### src/rtl/mmio_user_io.sv
// mmio_user_io: memory-mapped user I/O and performance counters (CPU window 0x8000_00xx).
//
// Ports
//   clk, rst_n       CPU clock (rising edge) and asynchronous active-low reset
//   addr             byte offset into the window; addr[1:0] ignored
//   rd_en / wr_en    one-cycle load / store strobes (never both high)
//   wdata            store data
//   rdata            registered load data, valid the cycle after rd_en, held until the next rd_en
//   inst_retire      one pulse per retired instruction
//   clean_buttons    debounced, already-synchronous buttons; rising edges push events into a FIFO
//   switches         raw switches, synchronised here through two flops
//   leds             LED register
//
// Word map (addr[7:2]):
//   0x10 cycle count (R)   0x14 instruction count (R)   0x18 clear both counters (W)
//   0x1C freeze bit0 (R/W) 0x20 FIFO empty (R)          0x24 pop FIFO head (R)
//   0x28 FIFO count (R)    0x2C sticky overflow (R, W clears)
//   0x30 switches (R)      0x34 leds (R/W)
module mmio_user_io #(
    parameter int unsigned N_BUTTONS  = 3,
    parameter int unsigned N_SWITCHES = 2,
    parameter int unsigned N_LEDS     = 6,
    parameter int unsigned FIFO_DEPTH = 8,
    parameter int unsigned CNT_W      = 32
) (
    input  logic                  clk,
    input  logic                  rst_n,
    input  logic [7:0]            addr,
    input  logic                  rd_en,
    input  logic                  wr_en,
    input  logic [31:0]           wdata,
    output logic [31:0]           rdata,
    input  logic                  inst_retire,
    input  logic [N_BUTTONS-1:0]  clean_buttons,
    input  logic [N_SWITCHES-1:0] switches,
    output logic [N_LEDS-1:0]     leds
);

    localparam int unsigned AW = $clog2(FIFO_DEPTH);
    localparam int unsigned PW = AW + 1;

    localparam logic [5:0] AddrCycle  = 6'h04;
    localparam logic [5:0] AddrInst   = 6'h05;
    localparam logic [5:0] AddrClear  = 6'h06;
    localparam logic [5:0] AddrFreeze = 6'h07;
    localparam logic [5:0] AddrEmpty  = 6'h08;
    localparam logic [5:0] AddrPop    = 6'h09;
    localparam logic [5:0] AddrCount  = 6'h0A;
    localparam logic [5:0] AddrOvf    = 6'h0B;
    localparam logic [5:0] AddrSwitch = 6'h0C;
    localparam logic [5:0] AddrLeds   = 6'h0D;

    logic [5:0] word;
    assign word = addr[7:2];

    logic [CNT_W-1:0]      cyc_q, cyc_d;
    logic [CNT_W-1:0]      ins_q, ins_d;
    logic                  freeze_q, freeze_d;
    logic                  ovf_q, ovf_d;
    logic [N_LEDS-1:0]     leds_q, leds_d;
    logic [31:0]           rdata_q, rdata_d;
    logic [N_BUTTONS-1:0]  prev_q;
    logic [N_SWITCHES-1:0] sw_meta_q, sw_sync_q;
    logic [PW-1:0]         wptr_q, wptr_d;
    logic [PW-1:0]         rptr_q, rptr_d;
    logic [N_BUTTONS-1:0]  mem_q [FIFO_DEPTH];

    logic [PW-1:0]        count;
    logic                 empty, full;
    logic [N_BUTTONS-1:0] rise;
    logic                 push_req, pop, push, drop;
    logic                 wr_clear, wr_freeze, wr_ovf, wr_leds;
    logic [31:0]          rd_val;

    // Extra pointer MSB distinguishes full from empty when the indices match.
    assign count = wptr_q - rptr_q;
    assign empty = (count == '0);
    assign full  = (count == PW'(FIFO_DEPTH));

    assign rise     = clean_buttons & ~prev_q;
    assign push_req = |rise;
    assign pop      = rd_en && (word == AddrPop) && !empty;
    // A pop in the same cycle frees the slot, so a push into a full FIFO is still accepted.
    assign push     = push_req && (!full || pop);
    assign drop     = push_req && full && !pop;

    assign wr_clear  = wr_en && (word == AddrClear);
    assign wr_freeze = wr_en && (word == AddrFreeze);
    assign wr_ovf    = wr_en && (word == AddrOvf);
    assign wr_leds   = wr_en && (word == AddrLeds);

    always_comb begin
        rd_val = '0;
        case (word)
            AddrCycle:  rd_val = 32'(cyc_q);
            AddrInst:   rd_val = 32'(ins_q);
            AddrFreeze: rd_val = {31'd0, freeze_q};
            AddrEmpty:  rd_val = {31'd0, empty};
            AddrPop:    rd_val = empty ? 32'd0 : 32'(mem_q[rptr_q[AW-1:0]]);
            AddrCount:  rd_val = 32'(count);
            AddrOvf:    rd_val = {31'd0, ovf_q};
            AddrSwitch: rd_val = 32'(sw_sync_q);
            AddrLeds:   rd_val = 32'(leds_q);
            default:    rd_val = '0;
        endcase
    end

    always_comb begin
        cyc_d    = cyc_q;
        ins_d    = ins_q;
        freeze_d = freeze_q;
        ovf_d    = ovf_q;
        leds_d   = leds_q;
        rdata_d  = rdata_q;
        wptr_d   = wptr_q;
        rptr_d   = rptr_q;

        // Clear beats increment; freeze only takes effect from the following edge.
        if (wr_clear) begin
            cyc_d = '0;
            ins_d = '0;
        end else if (!freeze_q) begin
            cyc_d = cyc_q + CNT_W'(1);
            ins_d = ins_q + CNT_W'(inst_retire);
        end

        if (wr_freeze) freeze_d = wdata[0];
        if (wr_leds)   leds_d   = wdata[N_LEDS-1:0];

        // A dropped event in the same cycle as a clear keeps the flag set.
        if (drop)        ovf_d = 1'b1;
        else if (wr_ovf) ovf_d = 1'b0;

        if (push) wptr_d = wptr_q + PW'(1);
        if (pop)  rptr_d = rptr_q + PW'(1);

        if (rd_en) rdata_d = rd_val;
    end

    always_ff @(posedge clk or negedge rst_n) begin
        if (!rst_n) begin
            cyc_q     <= '0;
            ins_q     <= '0;
            freeze_q  <= 1'b0;
            ovf_q     <= 1'b0;
            leds_q    <= '0;
            rdata_q   <= '0;
            prev_q    <= '0;
            sw_meta_q <= '0;
            sw_sync_q <= '0;
            wptr_q    <= '0;
            rptr_q    <= '0;
        end else begin
            cyc_q     <= cyc_d;
            ins_q     <= ins_d;
            freeze_q  <= freeze_d;
            ovf_q     <= ovf_d;
            leds_q    <= leds_d;
            rdata_q   <= rdata_d;
            prev_q    <= clean_buttons;
            sw_meta_q <= switches;
            sw_sync_q <= sw_meta_q;
            wptr_q    <= wptr_d;
            rptr_q    <= rptr_d;
        end
    end

    // Storage needs no reset: the pointers define which entries are valid.
    always_ff @(posedge clk) begin
        if (push) mem_q[wptr_q[AW-1:0]] <= clean_buttons;
    end

    assign rdata = rdata_q;
    assign leds  = leds_q;

    logic unused_bits;
    assign unused_bits = ^{addr[1:0], wdata};

endmodule

### config.mk
export PLATFORM = asap7
export DESIGN_NAME = mmio_user_io
export DESIGN_NICKNAME = d
export VERILOG_FILES = /design/src/rtl/mmio_user_io.sv
export SDC_FILE = /design/constraint.sdc
export NUM_CORES = 1
export LEC_CHECK = 0
export ABC_CLOCK_PERIOD_IN_PS = 1620
export BUFFER_PORTS_ARGS = -buffer_cell BUFx2_ASAP7_75t_R
export CORE_UTILIZATION = 35
export CORNER = WC
export DETAILED_ROUTE_END_ITERATION = 6
export HOLD_SLACK_MARGIN = 3.0
export PLACE_DENSITY = 0.51
export SYNTH_ARGS = -nofsm -noshare
export SYNTH_HDL_FRONTEND = slang
export SYNTH_SLANG_ARGS = --single-unit
### constraint.sdc
# times in ps, capacitances in fF
create_clock -name clk -period 1620 [get_ports clk]
set_input_delay 324 -clock clk [delete_from_list [all_inputs] [get_ports clk]]
set_output_delay 324 -clock clk [all_outputs]
set_load 0.5 [all_outputs]
### asap7_excerpts/config.mk
# Excerpt of asap7/config.mk
# The design's config.mk overrides what is set with ?=.
export DONT_USE_CELLS          = *x1p*_ASAP7* *xp*_ASAP7*
export DONT_USE_CELLS          += SDF* ICG*
export IO_PLACER_H             ?= M4
export IO_PLACER_V             ?= M5
export MIN_ROUTING_LAYER       ?= M2
export MIN_CLK_ROUTING_LAYER   ?= M4
export MAX_ROUTING_LAYER       ?= M7
### asap7_excerpts/tech.lef
# Excerpt of asap7/lef/asap7_tech_1x_201209.lef
LAYER M2
  TYPE ROUTING ;
  DIRECTION HORIZONTAL ;
  WIDTH 0.018 ;
  PITCH 0.045 0.036 ;
END M2
LAYER M3
  TYPE ROUTING ;
  DIRECTION VERTICAL ;
  PITCH 0.036 ;
  WIDTH 0.018 ;
END M3
LAYER M4
  TYPE ROUTING ;
  DIRECTION HORIZONTAL ;
  PITCH 0.048 ;
  WIDTH 0.024 ;
END M4
LAYER M5
  TYPE ROUTING ;
  DIRECTION VERTICAL ;
  PITCH 0.048 ;
  WIDTH 0.024 ;
END M5
LAYER M6
  TYPE ROUTING ;
  DIRECTION HORIZONTAL ;
  PITCH 0.064 ;
  WIDTH 0.032 ;
END M6
LAYER M7
  TYPE ROUTING ;
  DIRECTION VERTICAL ;
  PITCH 0.064 ;
  WIDTH 0.032 ;
  TYPE ROUTING ;
  DIRECTION VERTICAL ;
END M7
# Excerpt of asap7/lef/asap7sc7p5t_28_R_1x_220121a.lef
SITE asap7sc7p5t
  CLASS CORE ;
  SIZE 0.054 BY 0.270 ;
END asap7sc7p5t
### asap7_excerpts/setRC.tcl
# Excerpt of asap7/setRC.tcl
# Resistance in kohm and capacitance in fF, per um of wire. Final timing uses extracted values instead.
set_layer_rc -layer M2 -resistance 4.62311E-02 -capacitance 1.84542E-01
set_layer_rc -layer M3 -resistance 3.63251E-02 -capacitance 1.53955E-01
set_layer_rc -layer M4 -resistance 2.03083E-02 -capacitance 1.89434E-01
set_layer_rc -layer M5 -resistance 1.93005E-02 -capacitance 1.71593E-01
set_layer_rc -layer M6 -resistance 1.18619E-02 -capacitance 1.76146E-01
set_layer_rc -layer M7 -resistance 1.25311E-02 -capacitance 1.47030E-01
set_wire_rc -signal -resistance 3.23151E-02 -capacitance 1.73323E-01
set_wire_rc -clock -resistance 5.13971E-02 -capacitance 1.44549E-01
### asap7_excerpts/cells.lib
/* Excerpt of the cell library that the flow read, with its values unchanged. Cells: for some kinds
   of gate, the type with the most instances after synthesis of the first run. It also covers part
   of the worst setup path after layout of the first run. Some of that path's arcs have their delay
   table, with only the index points near the path's slews and loads. Where several tables fit an
   arc's edges, the slowest sets its delay; tables that set no delay on this path are left out. All
   files have the units and conditions of the first. Other cells, attributes and tables are omitted.
   */
/* asap7/lib/NLDM/asap7sc7p5t_INVBUF_RVT_SS_nldm_220122.lib.gz */
library (asap7sc7p5t_INVBUF_RVT_SS_nldm_211120) {
  delay_model : table_lookup;
  capacitive_load_unit (1,ff);
  leakage_power_unit : "1pW";
  time_unit : "1ps";
  voltage_unit : "1V";
  nom_temperature : 100;
  nom_voltage : 0.63;
  operating_conditions (PVT_0P63V_100C) {
    process : 1;
    temperature : 100;
    voltage : 0.63;
  }
  lu_table_template (delay_template_7x7_x1) {
    variable_1 : input_net_transition;
    variable_2 : total_output_net_capacitance;
  }
  cell (BUFx2_ASAP7_75t_R) {
    area : 0.0729;
    leakage_power () {
      value : 1885.9;
    }
    pin (Y) {
      direction : output;
      function : "A";
    }
    pin (A) {
      direction : input;
      capacitance : 0.5065;
    }
  }
  cell (INVx1_ASAP7_75t_R) {
    area : 0.04374;
    leakage_power () {
      value : 707.158;
    }
    pin (Y) {
      direction : output;
      function : "!A";
      timing () {
        related_pin : "A";
        timing_sense : negative_unate;
        timing_type : combinational;
        cell_fall (delay_template_7x7_x1) {
          index_1 ("160, 320");
          index_2 ("1.44, 2.88, 5.76");
          values ( \
            "43.8698, 60.0924, 84.6722", \
            "59.4999, 82.2933, 116.631" \
          );
        }
      }
    }
    pin (A) {
      direction : input;
      capacitance : 0.578766;
    }
  }
}
/* asap7/lib/NLDM/asap7sc7p5t_OA_RVT_SS_nldm_211120.lib.gz */
library (asap7sc7p5t_OA_RVT_SS_nldm_211120) {
  lu_table_template (delay_template_7x7_x1) {
    variable_1 : input_net_transition;
    variable_2 : total_output_net_capacitance;
  }
  cell (OA31x2_ASAP7_75t_R) {
    area : 0.2187;
    pin (Y) {
      direction : output;
      function : "(A1 * B1) + (A2 * B1) + (A3 * B1)";
      timing () {
        related_pin : "A3";
        timing_sense : positive_unate;
        timing_type : combinational;
        cell_rise (delay_template_7x7_x1) {
          index_1 ("20, 40");
          index_2 ("23.04, 46.08");
          values ( \
            "113.659, 187.566", \
            "120.248, 194.174" \
          );
        }
      }
    }
    pin (A1) {
      direction : input;
      capacitance : 0.82115;
    }
    pin (A2) {
      direction : input;
      capacitance : 0.825409;
    }
    pin (A3) {
      direction : input;
      capacitance : 1.00409;
    }
    pin (B1) {
      direction : input;
      capacitance : 0.466158;
    }
  }
}
/* asap7/lib/NLDM/asap7sc7p5t_SEQ_RVT_SS_nldm_220123.lib */
library (asap7sc7p5t_SEQ_RVT_SS_nldm_220123) {
  cell (DFFASRHQNx1_ASAP7_75t_R) {
    area : 0.37908;
    leakage_power () {
      value : 4004.39;
    }
    pin (QN) {
      direction : output;
      function : "IQN";
    }
    pin (CLK) {
      direction : input;
      capacitance : 0.433982;
    }
    pin (D) {
      direction : input;
      capacitance : 0.527811;
    }
    pin (RESETN) {
      direction : input;
      capacitance : 0.704025;
    }
    pin (SETN) {
      direction : input;
      capacitance : 1.02641;
    }
    ff (IQN,IQNN) {
      clear : "!SETN";
      clocked_on : "CLK";
      next_state : "!D";
      preset : "!RESETN";
    }
  }
}
/* asap7/lib/NLDM/asap7sc7p5t_SIMPLE_RVT_SS_nldm_211120.lib.gz */
library (asap7sc7p5t_SIMPLE_RVT_SS_nldm_211120) {
  lu_table_template (delay_template_7x7_x1) {
    variable_1 : input_net_transition;
    variable_2 : total_output_net_capacitance;
  }
  cell (AND2x2_ASAP7_75t_R) {
    area : 0.08748;
    leakage_power () {
      value : 2258.46;
    }
    pin (Y) {
      direction : output;
      function : "(A * B)";
    }
    pin (A) {
      direction : input;
      capacitance : 0.447496;
    }
    pin (B) {
      direction : input;
      capacitance : 0.490388;
    }
  }
  cell (FAx1_ASAP7_75t_R) {
    area : 0.20412;
    pin (CON) {
      direction : output;
      function : "(!A * !B) + (!A * !CI) + (!B * !CI)";
      timing () {
        related_pin : "CI";
        timing_sense : negative_unate;
        timing_type : combinational;
        when : "(A * !B)";
        cell_fall (delay_template_7x7_x1) {
          index_1 ("20, 40, 80, 160");
          index_2 ("0.72, 1.44, 2.88, 5.76");
          values ( \
            "24.8813, 31.3667, 44.2687, 69.6948", \
            "31.6799, 38.2585, 50.8605, 76.6521", \
            "41.8858, 50.4605, 65.0699, 90.5809", \
            "55.2905, 67.4817, 86.9333, 118.223" \
          );
        }
      }
    }
    pin (SN) {
      direction : output;
      function : "(A * B * !CI) + (A * !B * CI) + (!A * B * CI) + (!A * !B * !CI)";
    }
    pin (A) {
      direction : input;
      capacitance : 1.68142;
    }
    pin (B) {
      direction : input;
      capacitance : 1.83977;
    }
    pin (CI) {
      direction : input;
      capacitance : 1.3961;
    }
  }
  cell (NAND2x1_ASAP7_75t_R) {
    area : 0.08748;
    pin (Y) {
      direction : output;
      function : "(!A) + (!B)";
      timing () {
        related_pin : "B";
        timing_sense : negative_unate;
        timing_type : combinational;
        cell_rise (delay_template_7x7_x1) {
          index_1 ("80, 160");
          index_2 ("1.44, 2.88, 5.76");
          values ( \
            "39.3122, 52.6255, 72.7843", \
            "53.0757, 71.5333, 99.1841" \
          );
        }
      }
    }
    pin (A) {
      direction : input;
      capacitance : 0.924899;
    }
    pin (B) {
      direction : input;
      capacitance : 0.924444;
    }
  }
  cell (XNOR2x1_ASAP7_75t_R) {
    area : 0.17496;
    pin (Y) {
      direction : output;
      function : "(A * B) + (!A * !B)";
      timing () {
        related_pin : "B";
        timing_sense : positive_unate;
        timing_type : combinational;
        when : "A";
        cell_fall (delay_template_7x7_x1) {
          index_1 ("20, 40, 80");
          index_2 ("0.72, 1.44");
          values ( \
            "31.0089, 34.7693", \
            "37.6758, 41.4012", \
            "47.159, 50.9787" \
          );
        }
      }
    }
    pin (A) {
      direction : input;
      capacitance : 1.3931;
    }
    pin (B) {
      direction : input;
      capacitance : 1.40192;
    }
  }
}
# Cells and area after synthesis of the first run, for the excerpt's cell types
[synth_cell_usage]
columns = ["lib_cell", "n", "total_area_um2"]
rows = [
  ["DFFASRHQNx1", 119, 45.111],
  ["INVx1", 80, 3.499],
  ["BUFx2", 59, 4.301],
  ["AND2x2", 58, 5.074],
  ["NAND2x1", 34, 2.974],
  ["OA31x2", 3, 0.656],
  ["FAx1", 1, 0.204],
  ["XNOR2x1", 1, 0.175],
  ["other types (30)", 423, 52.371],
  ["total", 778, 114.366],
]

# Slew, load and delay along the final worst setup path of the first run
# With extracted wires. A load is pins plus wire; the timer also models wire resistance, so a delay can differ from the table's value at that load.
[layout_launch]
path_kind = "register to register"
launch_clk_at_ps = 127.7
[layout_arcs]
columns = ["lib_cell", "pins", "edge_in_out", "wire_delay_in_ps", "input_transition_ps", "load_cap_fF", "arc_delay_ps"]
rows = [
  ["DFFASRHQNx1", "CLK to QN", "rise to rise", 0.0, 24.8, 0.86, 84.2],
  ["BUFx2", "A to Y", "rise to rise", 0.1, 31.5, 24.74, 103.5],
  ["INVx1", "A to Y", "rise to fall", 3.3, 196.5, 4.02, 75.6],
  ["NAND2x1", "B to Y", "fall to rise", 0.3, 89.1, 1.47, 41.1],
  ["FAx1", "CI to CON", "rise to fall", 0.1, 64.8, 1.45, 45.9],
  ["XNOR2x1", "B to Y", "fall to fall", 0.1, 76.1, 0.84, 46.9],
  ["XNOR2x2", "B to Y", "fall to rise", 0.1, 31.6, 3.05, 55.7],
  ["AO211x2", "C to Y", "rise to rise", 0.3, 33.2, 1.77, 41.5],
  ["OA31x2", "A3 to Y", "rise to rise", 0.1, 28.1, 27.98, 125.2],
  ["NAND3x1", "B to Y", "rise to fall", 15.1, 226.7, 2.60, 50.2],
  ["XOR2x2", "B to Y", "fall to rise", 0.2, 67.5, 0.58, 63.2],
]
[layout_capture]
arrival_time_ps = 880.4
required_ps = 1714.8
slack_ps = 834.4

==> out/metrics.cfg, run 1 <==
[synthesis]
postSynthCellCount = 778
async_flop_share_pct = 83.2
ys_seq_elements = 143
synth_flop_cell = DFFASRHQNx1
yosysSeqAreaShare_pct = 45.6
yosys_warnings = 1
synth.avg_cell_area_um2 = 0.147
synth_cell_type_count = 38
syn_area_um2 = 114

[power_and_ir_drop]
p_per_area_mw_per_mm2 = 2150
leakage_nw = 1230
clock_power_share_pct = 32.8
ir_drop_mv = 0.610
internal-power_w = 0.000192
p_sw_w = 0.0000863
p_seq_share_pct = 39.8
comb_power_share_pct = 27.4
power_switching_share_pct = 30.9

[clock_network]
cts_tree = done
clock_latency_ps = 128
cts_htree_levels = 4
clockBufferDepth = 2
hold_buffers = 0
cts_sinks = 143
cts_made_buffers = 17
post_cts_resized = 0
clockRootBuffer = BUFx4
clkTransAtPathRegs_ps = 25
postCtsSetupBuffers = 0

[critical_path]
arrival_ps = 880
crit_required_ps = 1715
cp_max_fo = 35
crit_path_end_kind = flip-flop
worstSetupStartpointType = flip-flop
crit_type = flip-flop to flip-flop

[placement]
gp_congestion = 0.556
place_area_um2 = 124
portBuffers = 59
hpwl_mm = 1.63
dp_cells = 1032

[grt]
grt-ovfl-total = 0
grt_pass1_wl_mm = 3.66
grt_max_degree = 69
grt_pass1_vias = 6892
grt_usage_pct = 7.16

[worst_hold_path]
hp-class = flip-flop to flip-flop

[floorplanning]
io_pins = 88
start_util_pct = 35.6
die_x_um = 20.1
core_um2 = 321
die_h_um = 20.1
dieArea_um2 = 403
row_count = 66

[timing]
totalNegativeSetupSlack_ps = 0
maxSlewHeadroom_pct = 29.1
worstMarginPinSlew_ps = 227
skew_ps = 8.49
final_max_slew_viol_count = 0
grt_setup_unrepaired = no
hold_violations = 0
setup_viol = 0
fin_crit_sh_pct = 48.5
max_freq_mhz = 1270
min_period_ps = 786

[finish]
multi_input_area_um2 = 54.0
final.fill_count = 1636
diodes = 0
final_nets = 970
stdcell_area_um2 = 130
syn2layout_area_growth_pct = 13.5
drive_gt1_share_pct = 34.9
regArea_um2 = 52.1
instances_no_fill = 1064

[flow_run]
maxCapViolations = 0

[route]
drc = 0
dr.pass1.iters = 4
avgViaCountPerCell = 7.01
drt_iter0_drc = 247
wirelength_mm = 2.34
ant_nets = 0
vias = 7459
wire_per_inst_um = 2.20

[run_status]
status = finished, final reports clean

-- sequential cells by signal (all words and copies together) (netlist names) --
register   flops
cyc_q         32
ins_q         32
rdata         32
mem_q         24
leds           6
rptr_q         4
wptr_q         4
prev_q         3
sw_meta_q      2
sw_sync_q      2
freeze_q       1
ovf_q          1
-- stage by stage --
step                      utilization, %  setup slack, ps  power (W)  hold slack, ps
after floorplan                        -              889   0.000185            67.2
after global placement              38.5              759   0.000189            68.2
after detailed placement            38.5              762   0.000189            69.3
after CTS                           40.4              837   0.000281            67.2
after global routing                40.4              802   0.000290            69.2
final                               40.4              834   0.000279            66.2
-- cells in the mapped netlist, types with 21 or more instances --
library cell    n  area (µm²)
OR2x2          43        3.76
DFFASRHQNx1   119        45.1
AO32x1         24        2.80
OA211x2        41        4.78
OR3x1          51        4.46
DFFHQNx1       24        7.00
XOR2x2         43        6.90
OR4x1          35        3.57
INVx1          80        3.50
AND3x1         21        1.84
AOI21x1        31        3.62
NAND2x1        34        2.97
AND2x2         58        5.07
BUFx2          59        4.30
-- power groups by stage --
stage	clock network (W)	registers [W]	logic (W)
CTS	0.0000931	0.000111	0.0000767
global placement	0	0.000113	0.0000763
detailed placement	0	0.000113	0.0000765
finish	0.0000916	0.000111	0.0000765
global route	0.0000960	0.000113	0.0000809
floorplan	0	0.000107	0.0000781
-- critical path: stages, from the launching register on --
cell and delay (ps):
DFFASRHQNx1 84, BUFx2 104, INVx1 76, NAND2x1 41
FAx1 46, XNOR2x1 47, XNOR2x2 56, AO211x2 42
OA31x2 125, NAND3x1 50, XOR2x2 63
-- cells in the final DEF (no fill, tap or decap), types with 31 or more instances in the layout --
cell type    netlist  layout
OA211x2           41      41
AND2x2            58      58
OR3x1             51      51
OR4x1             35      35
INVx1             80      79
BUFx2             59      66
OR2x2             43      43
XOR2x2            43      43
NAND2x1           34      34
TIEHIx1            1     119
DFFASRHQNx1      119     119
AOI21x1           31      31
-- cell families (layout without fill, tap and decap cells) --
family / count (synthesis) / count (layout) / synth area share (%)
adders and majority gates: 1 / 1 / 0.178
xor gates and xnor gates: 58 / 58 / 8.15
AOI/OAI and AO/OA: 144 / 144 / 15.2
buffers and inverters: 143 / 179 / 7.20
and+or+nand+nor: 288 / 288 / 23.7
DFF: 143 / 143 / 45.6
other: 1 / 119 / 0.0382
-- layer usage --
layer  wire length [µm]  up-vias  GRT usage (%)
M1                    -     2845              -
M2                 1010     4294           17.0
M3                 1160      255           14.1
M4                  107       65           2.04
M5                   62        0           1.94
M6                    0        0              0
M7                    0        -              0
-- layout make-up --
type / instances / share of cell area, %
multi-input cells: 491 / 41.6
flip-flops and latches: 143 / 40.2
clock buffers: 28 / 4.47
tie cells: 119 / 4.01
repair buffers: 66 / 3.81
well taps: 132 / 2.97
inverters: 81 / 2.75
clock inverters: 4 / 0.247
-- worst paths after layout --
kind	start	to	slack [ps]	cells after the start
setup / recovery	rptr_q[0]	wptr_q[3]	834	10
hold / removal	sw_meta_q[1]	sw_sync_q[1]	66	1
setup reg to reg	rptr_q[0]	wptr_q[3]	834	10
hold reg to reg	sw_meta_q[1]	sw_sync_q[1]	66	1
max in group asynchronous	rst_n	cyc_q[30]	1174	2
min in group asynchronous	rst_n	prev_q[0]	220	1
Power figures use the tool's default switching activity.
==> run 2: changes to the inputs <==
--- a/config.mk
+++ b/config.mk
@@ -5,7 +5,7 @@
 export SDC_FILE = /design/constraint.sdc
 export NUM_CORES = 1
 export LEC_CHECK = 0
-export ABC_CLOCK_PERIOD_IN_PS = 1620
+export ABC_CLOCK_PERIOD_IN_PS = 810
 export BUFFER_PORTS_ARGS = -buffer_cell BUFx2_ASAP7_75t_R
 export CORE_UTILIZATION = 35
 export CORNER = WC
==> constraint.sdc (replaced) <==
# times in ps, capacitances in fF
create_clock -name clk -period 810 [get_ports clk]
set_input_delay 162 -clock clk [delete_from_list [all_inputs] [get_ports clk]]
set_output_delay 162 -clock clk [all_outputs]
set_load 0.5 [all_outputs]
==> run 2 against run 1 <==
- sequential share of layout area decreased by 0.23 points
- worst setup slack lost 690 ps
- clock power is 110% higher
- critical path type unchanged
==> out/metrics.cfg, run 2 (synthesis results as in run 1) <==
[power_and_ir_drop]
leakage_nw = 1250  ; +1.2%
ir_drop_mv = 1.51  ; +150%
report.power.total_w = 0.000569  ; +100%
p_per_area_mw_per_mm2 = 4360  ; +100%

[route]
dr.pass1.iters = 4  ; unchanged
drc = 0  ; unchanged
vias = 7551  ; +1.2%
avgViaCountPerCell = 7.06  ; +0.76%
wirelength_mm = 2.34  ; +0.17%
wire_per_inst_um = 2.19  ; -0.30%
ant_nets = 0  ; unchanged
drt_iter0_drc = 188  ; -24%

[clock_network]
cts_made_buffers = 17  ; unchanged
cts_htree_levels = 4  ; unchanged
postCtsSetupBuffers = 0  ; unchanged
cts_tree = done
clockRootBuffer = BUFx4
clockBufferDepth = 2  ; unchanged
cts_sinks = 143  ; unchanged
clock_latency_ps = 127  ; about the same
clkTransAtPathRegs_ps = 26  ; about the same
hold_buffers = 0  ; unchanged
post_cts_resized = 0  ; unchanged

[placement]
portBuffers = 59  ; unchanged
hpwl_mm = 1.66  ; +1.8%
dp_cells = 1037  ; +0.48%
gp_congestion = 0.554  ; -0.41%

[critical_path]
critical_path_buf_inv_count = 0  ; -2
arrival_ps = 766  ; -114 ps
crit_required_ps = 912  ; -803 ps
crit_type = flip-flop to flip-flop
critPathTopFamily = compound AO/OA/AOI/OAI gates
crit_slowest_cell = DFFASRHQNx1
cp_max_fo = 35  ; unchanged
path_cells = FAx1 -> XNOR2x1 -> XNOR2x2 -> AO211x2 -> OA31x2 -> NAND3x1 -> AO32x1
slowest_delay_ps = 156  ; +31 ps
worstSetupStartpointType = flip-flop
crit_path_end_kind = flip-flop

[floorplanning]
die_x_um = 20.1  ; unchanged
core_um2 = 321  ; unchanged
dieArea_um2 = 403  ; unchanged
io_pins = 88  ; unchanged
die_h_um = 20.1  ; unchanged
row_count = 66  ; unchanged
start_util_pct = 35.6  ; unchanged

[run_status]
status = finished, final reports clean

[timing]
skew_ps = 8.74  ; +0.245 ps
totalNegativeSetupSlack_ps = 0  ; unchanged
fin_crit_sh_pct = 82.0  ; +34 points
grt_setup_unrepaired = no
min_period_ps = 664  ; -121 ps
hold_violations = 0  ; unchanged
hold_slack_ps = 35.8  ; -30.5 ps
maxSlewHeadroom_pct = 19.1  ; -10 points
worstMarginPinSlew_ps = 259  ; +32.0 ps
setup_viol = 0  ; unchanged
max_freq_mhz = 1510  ; +18%
final_max_slew_viol_count = 0  ; unchanged

[finish]
final_cell_mix = DFFASRHQNx1 (119), TIEHIx1 (119), INVx1 (79), BUFx2 (70), AND2x2 (58)
diodes = 0  ; unchanged
utilization_pct = 40.6  ; +0.23 points
instances_no_fill = 1069  ; +0.47%
final_nets = 975  ; +0.52%
drive_gt1_share_pct = 35.2  ; +0.35 points
syn2layout_area_growth_pct = 14.1

[worst_hold_path]
hp-class = primary input to flip-flop

[grt]
grt_max_degree = 74  ; +7.2%
grt_pass1_vias = 6828  ; -0.93%
grt_usage_pct = 7.17  ; +0.012 points
grt_pass1_wl_mm = 3.66  ; +0.14%
grt-ovfl-total = 0  ; unchanged

[flow_run]
maxCapViolations = 0  ; unchanged

## run 2: cell count changes in the layout (fill, tap and decap cells not counted), sizes merged
| cell | previous run | this run |
|---|---|---|
| BUF | 94 | 96 |
| INV | 85 | 88 |
## run 2: metal layers
layer  routed length [µm]  track usage (%)
M2                    989             17.1
M3                   1170             14.2
M4                    125             1.79
M5                     58             1.93
M6                      0                0
M7                      0                0
## run 2: power breakdown
part / switching [W] / leakage (nW) / internal [W] / total [W]
clock network: 0.0000685 / 135 / 0.000126 / 0.000195
registers: 0.0000329 / 348 / 0.000186 / 0.000220
logic: 0.0000750 / 766 / 0.0000787 / 0.000154
## run 2: path summary, 6_finish.rpt
kind,from,endpoint,slack [ps],cells after the start
max,rptr_q[1],mem_q[7][2],146,7
min,switches[0],sw_meta_q[0],36,1
max reg2reg,rptr_q[1],mem_q[7][2],146,7
min reg2reg,sw_meta_q[0],sw_sync_q[0],69,1
max in group asynchronous,rst_n,cyc_q[21],554,2
min in group asynchronous,rst_n,prev_q[2],59,1
## run 2: layout make-up
class,count,area (µm²)
Clock buffer,25,5.92
Sequential cell,143,52.1
Tie cell,119,5.21
Clock inverter,7,0.627
Fill cell,1638,191
Multi-Input combinational cell,491,54.0
Timing Repair Buffer,71,5.26
Tap cell,132,3.85
Inverter,81,3.57
## run 2: metrics by stage
stage                     cell area (µm²)  setup WS (ps)
after floorplan                       120            135
after global placement                124            133
after detailed placement              124            132
after CTS                             131            148
after global routing                  131            116
final                                 131            146
